### src/rtl/bcd_timer_multi_pkg.sv
// Shared definitions for the BCD countdown/stopwatch timer.
//   timer_state_t : FSM states (IDLE, RUN, PAUSE, DONE)
//   BCD_MAX9/5    : per-digit maximum values
//   digit_max()   : maximum value for a digit index under the chosen radix
package bcd_timer_multi_pkg;

    typedef enum logic [1:0] {
        ST_IDLE  = 2'd0,
        ST_RUN   = 2'd1,
        ST_PAUSE = 2'd2,
        ST_DONE  = 2'd3
    } timer_state_t;

    localparam logic [3:0] BCD_MAX9 = 4'd9;
    localparam logic [3:0] BCD_MAX5 = 4'd5;

    // Digits 1 and 3 are the tens of seconds / tens of minutes in min:sec mode.
    function automatic logic [3:0] digit_max(input int unsigned idx, input bit sexagesimal);
        return (sexagesimal && (idx == 1 || idx == 3)) ? BCD_MAX5 : BCD_MAX9;
    endfunction

endpackage

### src/rtl/bcd_digit_cell.sv
// One BCD digit of the timer.
//   clk, rst   : clock, asynchronous active-high reset
//   clr        : synchronous clear to zero (highest priority)
//   edit_inc/_dec : single-cycle edit requests, wrap within the digit, cancel if both
//   step_en    : count step in progress; digit moves only when cin is also high
//   dir_up     : 1 = increment/carry, 0 = decrement/borrow
//   cin, cout  : ripple carry (up) or borrow (down)
//   max        : largest legal value of this digit (9 or 5)
//   digit      : current value; at_zero / at_max flag the two extremes
module bcd_digit_cell (
    input  logic       clk,
    input  logic       rst,
    input  logic       clr,
    input  logic       edit_inc,
    input  logic       edit_dec,
    input  logic       step_en,
    input  logic       dir_up,
    input  logic       cin,
    input  logic [3:0] max,
    output logic [3:0] digit,
    output logic       cout,
    output logic       at_zero,
    output logic       at_max
);

    assign at_zero = (digit == '0);
    assign at_max  = (digit == max);
    // Carry/borrow ripples through regardless of step_en so the chain's
    // far end also tells the top level whether the value is already terminal.
    assign cout    = cin & (dir_up ? at_max : at_zero);

    always_ff @(posedge clk or posedge rst) begin
        if (rst) begin
            digit <= '0;
        end else if (clr) begin
            digit <= '0;
        end else if (step_en && cin) begin
            if (dir_up)
                digit <= at_max ? '0 : digit + 4'd1;
            else
                digit <= at_zero ? max : digit - 4'd1;
        end else if (edit_inc && !edit_dec) begin
            digit <= at_max ? '0 : digit + 4'd1;
        end else if (edit_dec && !edit_inc) begin
            digit <= at_zero ? max : digit - 4'd1;
        end
    end

endmodule

### src/rtl/bcd_timer_multi.sv
// Digit-editable BCD countdown timer / stopwatch driving a 7-seg data bus.
//   Clk, Reset          : clock, asynchronous active-high reset
//   cnt_inc, cnt_dec    : per-digit edit levels (rising edge = one edit)
//   mode_up             : 0 = count down to zero, 1 = count up to full scale
//   start_flag          : start (IDLE), resume (PAUSE), acknowledge (DONE)
//   pause_flag          : RUN -> PAUSE
//   reset_flag          : synchronous clear to zero / IDLE
//   Data                : BCD value, digit 0 in [3:0]
//   running             : high in RUN
//   done_pulse, alarm   : expiry strobe and latched expiry flag
module bcd_timer_multi
    import bcd_timer_multi_pkg::*;
#(
    parameter int NUM_DIGITS  = 8,
    parameter int TICK_DIV    = 50_000_000,
    parameter int SEXAGESIMAL = 0
) (
    input  logic                    Clk,
    input  logic                    Reset,
    input  logic [NUM_DIGITS-1:0]   cnt_inc,
    input  logic [NUM_DIGITS-1:0]   cnt_dec,
    input  logic                    mode_up,
    input  logic                    start_flag,
    input  logic                    pause_flag,
    input  logic                    reset_flag,
    output logic [4*NUM_DIGITS-1:0] Data,
    output logic                    running,
    output logic                    done_pulse,
    output logic                    alarm
);

    localparam int             PW         = $clog2(TICK_DIV);
    localparam logic [PW-1:0]  PRESC_LAST = PW'(TICK_DIV - 1);
    localparam logic [3:0]     DIGIT0_MAX = digit_max(0, SEXAGESIMAL != 0);

    timer_state_t          state;
    logic [PW-1:0]         presc;
    logic                  dir_up;
    logic [NUM_DIGITS-1:0] inc_q, dec_q, inc_edge, dec_edge;
    logic [NUM_DIGITS-1:0] at_zero, at_max;
    logic [NUM_DIGITS:0]   chain;
    logic                  edit_ok, strobe, step_en;
    logic                  terminal_now, terminal_next, expire;
    logic                  rest_zero, rest_max, start_ok;

    always_ff @(posedge Clk or posedge Reset) begin
        if (Reset) begin
            inc_q <= '0;
            dec_q <= '0;
        end else begin
            inc_q <= cnt_inc;
            dec_q <= cnt_dec;
        end
    end

    assign edit_ok  = (state == ST_IDLE) || (state == ST_PAUSE);
    assign inc_edge = cnt_inc & ~inc_q & {NUM_DIGITS{edit_ok}};
    assign dec_edge = cnt_dec & ~dec_q & {NUM_DIGITS{edit_ok}};

    assign strobe   = (state == ST_RUN) && !reset_flag && !pause_flag && (presc == PRESC_LAST);
    assign chain[0] = 1'b1;

    // With cin tied high at digit 0, the end of the ripple chain is set
    // exactly when every digit is already at the terminal value.
    assign terminal_now = chain[NUM_DIGITS];
    assign step_en      = strobe && !terminal_now;

    // Expiry must be known before the step lands so done_pulse/alarm rise
    // on the same edge as Data reaches the terminal value.
    always_comb begin
        rest_zero = 1'b1;
        rest_max  = 1'b1;
        for (int unsigned i = 1; i < NUM_DIGITS; i++) begin
            rest_zero &= at_zero[i];
            rest_max  &= at_max[i];
        end
        terminal_next = dir_up ? (rest_max  && Data[3:0] == DIGIT0_MAX - 4'd1)
                               : (rest_zero && Data[3:0] == 4'd1);
    end

    assign expire   = strobe && (terminal_now || terminal_next);
    assign start_ok = mode_up || !(&at_zero);

    for (genvar g = 0; g < NUM_DIGITS; g++) begin : g_digit
        bcd_digit_cell u_cell (
            .clk      (Clk),
            .rst      (Reset),
            .clr      (reset_flag),
            .edit_inc (inc_edge[g]),
            .edit_dec (dec_edge[g]),
            .step_en  (step_en),
            .dir_up   (dir_up),
            .cin      (chain[g]),
            .max      (digit_max(g, SEXAGESIMAL != 0)),
            .digit    (Data[4*g +: 4]),
            .cout     (chain[g+1]),
            .at_zero  (at_zero[g]),
            .at_max   (at_max[g])
        );
    end

    always_ff @(posedge Clk or posedge Reset) begin
        if (Reset) begin
            state      <= ST_IDLE;
            presc      <= '0;
            dir_up     <= 1'b0;
            running    <= 1'b0;
            done_pulse <= 1'b0;
            alarm      <= 1'b0;
        end else begin
            done_pulse <= 1'b0;
            if (reset_flag) begin
                state   <= ST_IDLE;
                presc   <= '0;
                running <= 1'b0;
                alarm   <= 1'b0;
            end else begin
                unique case (state)
                    ST_IDLE: begin
                        if (!pause_flag && start_flag && start_ok) begin
                            state   <= ST_RUN;
                            presc   <= '0;
                            dir_up  <= mode_up;
                            running <= 1'b1;
                            alarm   <= 1'b0;
                        end
                    end
                    ST_RUN: begin
                        if (pause_flag) begin
                            state   <= ST_PAUSE;
                            running <= 1'b0;
                        end else if (strobe) begin
                            presc <= '0;
                            if (expire) begin
                                state      <= ST_DONE;
                                running    <= 1'b0;
                                done_pulse <= 1'b1;
                                alarm      <= 1'b1;
                            end
                        end else begin
                            presc <= presc + PW'(1);
                        end
                    end
                    ST_PAUSE: begin
                        if (!pause_flag && start_flag) begin
                            state   <= ST_RUN;
                            running <= 1'b1;
                        end
                    end
                    ST_DONE: begin
                        if (!pause_flag && start_flag) begin
                            state <= ST_IDLE;
                            alarm <= 1'b0;
                        end
                    end
                    default: state <= ST_IDLE;
                endcase
            end
        end
    end

endmodule

### config.mk
export PLATFORM = ihp-sg13g2
export DESIGN_NAME = bcd_timer_multi
export DESIGN_NICKNAME = d
export VERILOG_FILES = /design/src/rtl/bcd_timer_multi_pkg.sv /design/src/rtl/bcd_digit_cell.sv /design/src/rtl/bcd_timer_multi.sv
export SDC_FILE = /design/constraint.sdc
export NUM_CORES = 1
export LEC_CHECK = 0
export BUFFER_PORTS_ARGS = -buffer_cell sg13g2_buf_2
export CORE_AREA = 20 20 161 164
export DETAILED_ROUTE_END_ITERATION = 8
export DIE_AREA = 0 0 181 184
export HOLD_SLACK_MARGIN = 0.12
export PLACE_DENSITY = 0.84
export SLEW_MARGIN = 15
export SYNTH_ARGS = -nofsm -noshare
export SYNTH_HDL_FRONTEND = slang
export SYNTH_SLANG_ARGS = --single-unit
### constraint.sdc
create_clock -name Clk -period 2.9 [get_ports Clk]
set_input_delay 0.435 -clock Clk [delete_from_list [all_inputs] [get_ports Clk]]
set_output_delay 0.435 -clock Clk [all_outputs]
set_load 0.01 [all_outputs]
==> results of run 1 <==
[synthesized netlist by cell type (all sizes together) (19+ instances only)]
| library cell | n |
|---|---|
| nor2b | 24 |
| buf | 102 |
| xnor2 | 20 |
| a21o | 21 |
| nand2 | 61 |
| and2 | 23 |
| inv | 37 |
| a22oi | 19 |
| nor2 | 71 |
| nand3 | 36 |
| dfrbpq | 80 |
| nor4 | 20 |
| o21ai | 123 |
| a21oi | 60 |
| nor3 | 36 |
[layout by cell type, fill, tap and decap left out, types with 14 or more instances in the layout]
| cell type | synthesis | layout |
|---|---|---|
| a21o_1 | 20 | 20 |
| a21oi_1 | 59 | 59 |
| a221oi_1 | 18 | 18 |
| a22oi_1 | 19 | 19 |
| and2_1 | 23 | 23 |
| and4_1 | 14 | 14 |
| buf_1 | 76 | 83 |
| buf_16 | 0 | 16 |
| buf_2 | 20 | 56 |
| dfrbpq_1 | 80 | 80 |
| inv_1 | 36 | 36 |
| nand2_1 | 60 | 60 |
| nand2b_1 | 17 | 17 |
| nand3_1 | 36 | 36 |
| nand4_1 | 14 | 14 |
| nor2_1 | 70 | 70 |
| nor2b_1 | 23 | 23 |
| nor3_1 | 35 | 35 |
| nor4_1 | 14 | 14 |
| o21ai_1 | 123 | 123 |
| or2_1 | 15 | 15 |
| xnor2_1 | 20 | 20 |
[cell type report]
type                            count  share of cell area
Clock buffer                       17              0.0609
Sequential cell                    80               0.318
Multi-Input combinational cell    637               0.514
Inverter                           37              0.0165
Timing Repair Buffer              139              0.0902
[cell families after synthesis]
| logic type | synth area share |
|---|---|
| AO/OA/AOI/OAI | 0.213 |
| XOR/XNOR | 0.0321 |
| buffers and inverters | 0.0922 |
| flip-flops | 0.347 |
| multiplexers | 0.0209 |
| AND/OR/NAND/NOR | 0.295 |
[power groups by stage]
stage / Sequential (uW) / Combinational (uW) / Clock [uW]
CTS: 1680 / 939 / 1190
global placement: 1690 / 912 / 0
detailed placement: 1690 / 928 / 0
floorplan: 1670 / 714 / 0
finish: 1690 / 950 / 1180
global route: 1690 / 1050 / 1240
[layer usage]
metal | track usage | vias up | part of all wire
Metal4 | 0.000412 | 4 | 0.068
Metal1 | - | 3154 | -
Metal5 | 0 | - | 0.00088
Metal2 | 0.251 | 2903 | 0.51
Metal3 | 0.133 | 327 | 0.43
[path summary, 6_finish.rpt]
path / from / to / slack (ps) / cells after the start
setup reg to reg: dir_up / g_digit[0].u_cell.digit[3] / 640 / 9
max in group asynchronous: Reset / g_digit[4].u_cell.digit[2] / 1840 / 4
hold reg to reg: presc[5] / presc[5] / 300 / 1
min in group asynchronous: Reset / dec_q[2] / 500 / 2
setup / recovery: dir_up / g_digit[0].u_cell.digit[3] / 640 / 9
hold / removal: cnt_dec[0] / dec_q[0] / 220 / 1
[state kept, by name (all words and copies together) (netlist names)]
register and flops:
inc_q 8, done_pulse 1, dec_q 8, g_digit.u_cell.digit 32, presc 26, running 1
alarm 1, dir_up 1, state 2
[metrics by stage]
stage	util	hold slack, ps	total power [uW]
after floorplan	-	270	2390
after global placement	0.588	289	2610
after detailed placement	0.588	294	2620
after CTS	0.626	215	3810
after global routing	0.626	178	3980
final	0.626	222	3820
==> results.py, run 1 <==
metrics = {
    "status": {
        "run_status": "finished with violations",
        "violations": "fanout limit",
    },
    "logic_synthesis": {
        "yosysSeqAreaShare": 0.347,
        "yosysUniqueCellTypes": 38,
        "ys.flop_type": "dfrbpq_1",
        "synth_area_per_cell_um2": 13.2,
        "syn-cell-area_um2": 11300,
        "synth_top_area_cell": "dfrbpq_1",
        "synth_warnings": 1,
        "synthCells": 856,
        "synth_nets": 878,
        "ys_ff_latch": 80,
        "yosys-top-cells-area": "dfrbpq_1 (35%), o21ai_1 (9.9%), buf_1 (4.9%), a21oi_1 (4.7%), nor2_1 (4.5%)",
        "yosysTopAreaCellShare": 0.347,
    },
    "drt": {
        "via_count": 6388,
        "metal4_length_um": 1550,
        "drc_errors": 0,
        "ant_nets": 0,
        "wl_um": 22800,
        "wl_metal2_um": 11500,
        "drt-wirelength-per-cell_um": 25.1,
        "first_pass_iters": 5,
        "drt-initial-drc-count": 537,
        "vias_per_cell": 7.02,
        "dr_wl_metal3_um": 9730,
    },
    "global_route": {
        "grt.overflow.total": 0,
        "grt_pass1_wl_um": 36400,
        "antenna_found_initial": 0,
        "grt_pass1_vias": 5842,
        "grt_max_degree": 17,
        "grtUsageTotal": 0.0923,
    },
    "floorplan": {
        "die_w_um": 181,
        "rows": 37,
        "start_util": 0.574,
        "n_tap_cell": 0,
        "core-area_um2": 19700,
        "num_io_pins": 57,
        "die_y_um": 184,
        "die_area_um2": 33300,
    },
    "setup_path": {
        "worst_setup_path_start_kind": "flip-flop",
        "crit_required_ps": 3040,
        "crit_family": "compound AO/OA/AOI/OAI gates",
        "crit_fanout": 8,
        "critPathKind": "flip-flop to flip-flop",
        "cp-end-kind": "flip-flop",
        "timing.critical_path.buf_inv": 2,
        "arrival_ps": 2400,
        "crit_path_max_incr_delay_ps": 530,
        "cp_cell_sequence": "buf_1 -> buf_1 -> and2_1 -> a22oi_1 -> nor4_2 -> nand3_1 -> a221oi_1 -> nor3_1 -> a221oi_1",
        "crit_path_top_delay_cell": "a221oi_1",
    },
    "clock_network": {
        "cts_setup_buffers": 0,
        "clk_path_buf_depth": 2,
        "cts_sinks": 80,
        "htreeDepth": 4,
        "cts_tree": "built",
        "clkLatencyLatePin_ps": 310,
        "clk_pin_slew_ps": 30,
        "clockRootBuffer": "buf_8",
        "holdBufCountCts": 0,
        "cts_buffers": 17,
        "postCtsResizedCells": 0,
    },
    "layout": {
        "fin_nets": 934,
        "drive_above_1_share": 0.0956,
        "design_area_um2": 12300,
        "regArea_um2": 3920,
        "area_growth_pct": 9.05,
        "multiInputGateArea_um2": 6330,
        "fill_cells": 1040,
        "n_antenna_cell": 0,
        "layout.cells.non_filler": 910,
    },
    "placed_design": {
        "placed_cell_area_um2": 11600,
        "dp_hpwl_um": 17200,
        "finalWeightedCongestion": 0.513,
        "dp_cells": 893,
        "portBuffers": 56,
        "dp_slack_ps": 706,
    },
    "power_and_ir_drop": {
        "power_density_nw_per_um2": 310,
        "internal_power_uw": 2810,
        "leakage_uw": 0.528,
        "p_switching_uw": 1010,
        "vdd_drop_max_mv": 5.00,
        "clockPowerShare": 0.310,
        "swShare": 0.264,
        "seq_power_share": 0.442,
        "power_frac_comb": 0.249,
    },
    "hold_path": {
        "hold_path.class": "input port to flip-flop",
    },
    "sta": {
        "tightest_slew_ps": 525,
        "worst_clock_skew_ps": 21.0,
        "setup_viol": 0,
        "max_freq_mhz": 442,
        "finalCritPeriodShare": 0.781,
        "rsz0062_at_grt": "no",
        "finalHoldViolations": 0,
        "fanout_violations": 1,
        "finalMaxSlewViolations": 0,
        "worst_slack_ps": 636,
        "setup_total_negative_slack_ps": 0,
        "maxSlewHeadroom": 0.791,
        "period_minus_slack_ps": 2260,
    },
    "job": {
        "drv_cap": 0,
    },
}
Note: power is estimated with default switching activity, not from simulation.
==> run 2, diff against run 1 <==
--- a/config.mk
+++ b/config.mk
@@ -6,9 +6,9 @@
 export NUM_CORES = 1
 export LEC_CHECK = 0
 export BUFFER_PORTS_ARGS = -buffer_cell sg13g2_buf_2
-export CORE_AREA = 20 20 161 164
+export CORE_AREA = 20 20 164 167
 export DETAILED_ROUTE_END_ITERATION = 8
-export DIE_AREA = 0 0 181 184
+export DIE_AREA = 0 0 184 187
 export HOLD_SLACK_MARGIN = 0.12
 export PLACE_DENSITY = 0.84
 export SLEW_MARGIN = 15
==> constraint.sdc (replaced) <==
create_clock -name Clk -period 2 [get_ports Clk]
set_input_delay 0.3 -clock Clk [delete_from_list [all_inputs] [get_ports Clk]]
set_output_delay 0.3 -clock Clk [all_outputs]
set_load 0.01 [all_outputs]
==> run 2 against run 1 <==
The flow still finishes with violations (fanout limit). Register-to-register slack worse by 540 ps. Sequential cell count unchanged. Clock power rose by 45%. Via count is 1.1% higher. Sequential power grew 45%. Worst hold slack better by 7.0 ps. Maximum frequency grew 19%. Setup slack worse by 540 ps. Cell count up 4.8%. Critical endpoint is now g_digit[1].u_cell.digit[0]. Largest cell class unchanged.
==> results.py, run 2 (same netlist as run 1, synthesis figures left out) <==
metrics = {
    "drt": {
        "drc_errors": 0,
        "drt-wirelength-per-cell_um": 24.4,
        "wl_um": 23300,
        "drt-initial-drc-count": 441,
        "dr_wl_metal3_um": 9670,
        "metal4_length_um": 1550,
        "via_count": 6461,
        "first_pass_iters": 4,
        "ant_nets": 0,
        "vias_per_cell": 6.77,
        "wl_metal2_um": 12100,
    },
    "setup_path": {
        "critPathCapture": "g_digit[1].u_cell.digit[0]",
        "worst_setup_path_start_kind": "flip-flop",
        "rrSetupSlack_ps": 100,
        "worst_r2r_startpoint": "presc[0]",
        "crit_path_start": "presc[0]",
        "critPathKind": "flip-flop to flip-flop",
        "arrival_ps": 2080,
        "crit_fanout": 6,
        "worstRegToRegCells": 10,
        "crit_required_ps": 2170,
        "r2r-end": "g_digit[1].u_cell.digit[0]",
        "cp-end-kind": "flip-flop",
    },
    "floorplan": {
        "num_io_pins": 57,
        "rows": 38,
        "die_area_um2": 34400,
        "n_tap_cell": 0,
        "core-area_um2": 20600,
        "start_util": 0.548,
        "die_y_um": 187,
        "die_w_um": 184,
    },
    "sta": {
        "maxSlewHeadroom": 0.826,
        "finalHoldViolations": 0,
        "fanout_violations": 1,
        "worst_slack_ps": 98.0,
        "worst_clock_skew_ps": 15.9,
        "setup_viol": 0,
        "setup_total_negative_slack_ps": 0,
        "finalCritPeriodShare": 0.951,
        "tightest_slew_ps": 437,
        "whs_ps": 229,
        "max_freq_mhz": 526,
        "period_minus_slack_ps": 1900,
        "finalMaxSlewViolations": 0,
    },
    "global_route": {
        "grt_pass1_wl_um": 36800,
        "grt_max_degree": 17,
        "antenna_found_initial": 0,
        "grtUsageTotal": 0.0910,
        "grt_pass1_vias": 5959,
        "grt.overflow.total": 0,
    },
    "placed_design": {
        "placed_cell_area_um2": 11700,
        "portBuffers": 56,
        "dp_slack_ps": 23.4,
        "dp_hpwl_um": 17500,
        "finalWeightedCongestion": 0.513,
        "dp_cells": 913,
    },
    "layout": {
        "largest_register": "g_digit.u_cell.digit",
        "fin_nets": 978,
        "n_antenna_cell": 0,
        "final_common_cell": "o21ai_1",
        "layout.cells.non_filler": 954,
        "final_cell_mix": "o21ai_1 (123), buf_1 (100), dfrbpq_1 (80)",
        "area_growth_pct": 13.5,
        "layout_top_registers": "g_digit.u_cell.digit: 32 flops, presc: 26 flops",
        "drive_above_1_share": 0.103,
        "design_area_um2": 12800,
        "largest_register_ffs": 32,
        "fill_cells": 1061,
    },
    "power_and_ir_drop": {
        "leakage_uw": 0.567,
        "vdd_drop_max_mv": 11.4,
        "power_density_nw_per_um2": 435,
    },
    "hold_path": {
        "hold_path.class": "input port to flip-flop",
    },
    "status": {
        "run_status": "finished with violations",
        "violations": "fanout limit",
    },
    "clock_network": {
        "clk_pin_slew_ps": 30,
        "cts_buffers": 17,
        "clk_path_buf_depth": 2,
        "cts_sinks": 80,
        "clockRootBuffer": "buf_8",
        "htreeDepth": 4,
        "cts_tree": "built",
        "clkLatencyLatePin_ps": 300,
    },
    "job": {
        "drv_cap": 0,
    },
}
[run 2: cell count changes in the layout (fill, tap and decap cells not counted), sizes merged]
cell,change
dlygate4sd3,+16
buf,+28
[run 2: power by group]
part           total (uW)  switching (uW)  internal [uW]
registers            2450             107           2340
clock network        1710             519           1200
logic                1410             834            576
[run 2: area by class of cell]
class                           instances  area, um2  share of cell area
Sequential cell                        80       3920               0.306
Clock buffer                           17        749              0.0585
Inverter                               37        203              0.0159
Multi-Input combinational cell        637       6330               0.494
Timing Repair Buffer                  183       1610               0.126
[run 2: repair_timing]
action                                 4_1_cts  5_1_grt
pin swaps                                    1        2
hold buffers                                16        0
setup buffers                                2        6
endpoints found under the hold margin       16        0
resized for setup                            0        1
setup endpoints to repair                    7       25
[run 2: routing by layer]
metal	up-vias	share of wire	GRT usage
Metal3	275	0.41	0.130
Metal2	2949	0.52	0.246
Metal5	-	0.000043	0
Metal4	2	0.067	0.00363
Metal1	3235	-	-
[run 2: worst max-delay path: stages (launching register included)]
cell and delay (ps):
dfrbpq_1 230, and3_1 210, nand4_1 130, buf_4 120, nor4_2 210, buf_1 200, and2_1 150, a221oi_1 170
buf_1 150, nor3_1 110, a21o_1 100
[run 2: per-stage QoR]
| stage | util | power (uW) |
|---|---|---|
| after floorplan | - | 3460 |
| after global placement | 0.569 | 3790 |
| after detailed placement | 0.569 | 3820 |
| final | 0.622 | 5570 |
| after CTS | 0.618 | 5570 |
| after global routing | 0.622 | 5810 |
[run 2: worst min path at each step]
stage	startpoint	to	slack [ps]	cells after the start
after global routing	mode_up	dir_up	220	2
after global placement	presc[5]	presc[5]	290	1
after floorplan	presc[5]	presc[5]	270	1
after detailed placement	presc[5]	presc[5]	300	1
final	mode_up	dir_up	230	2
after CTS	reset_flag	alarm	200	2
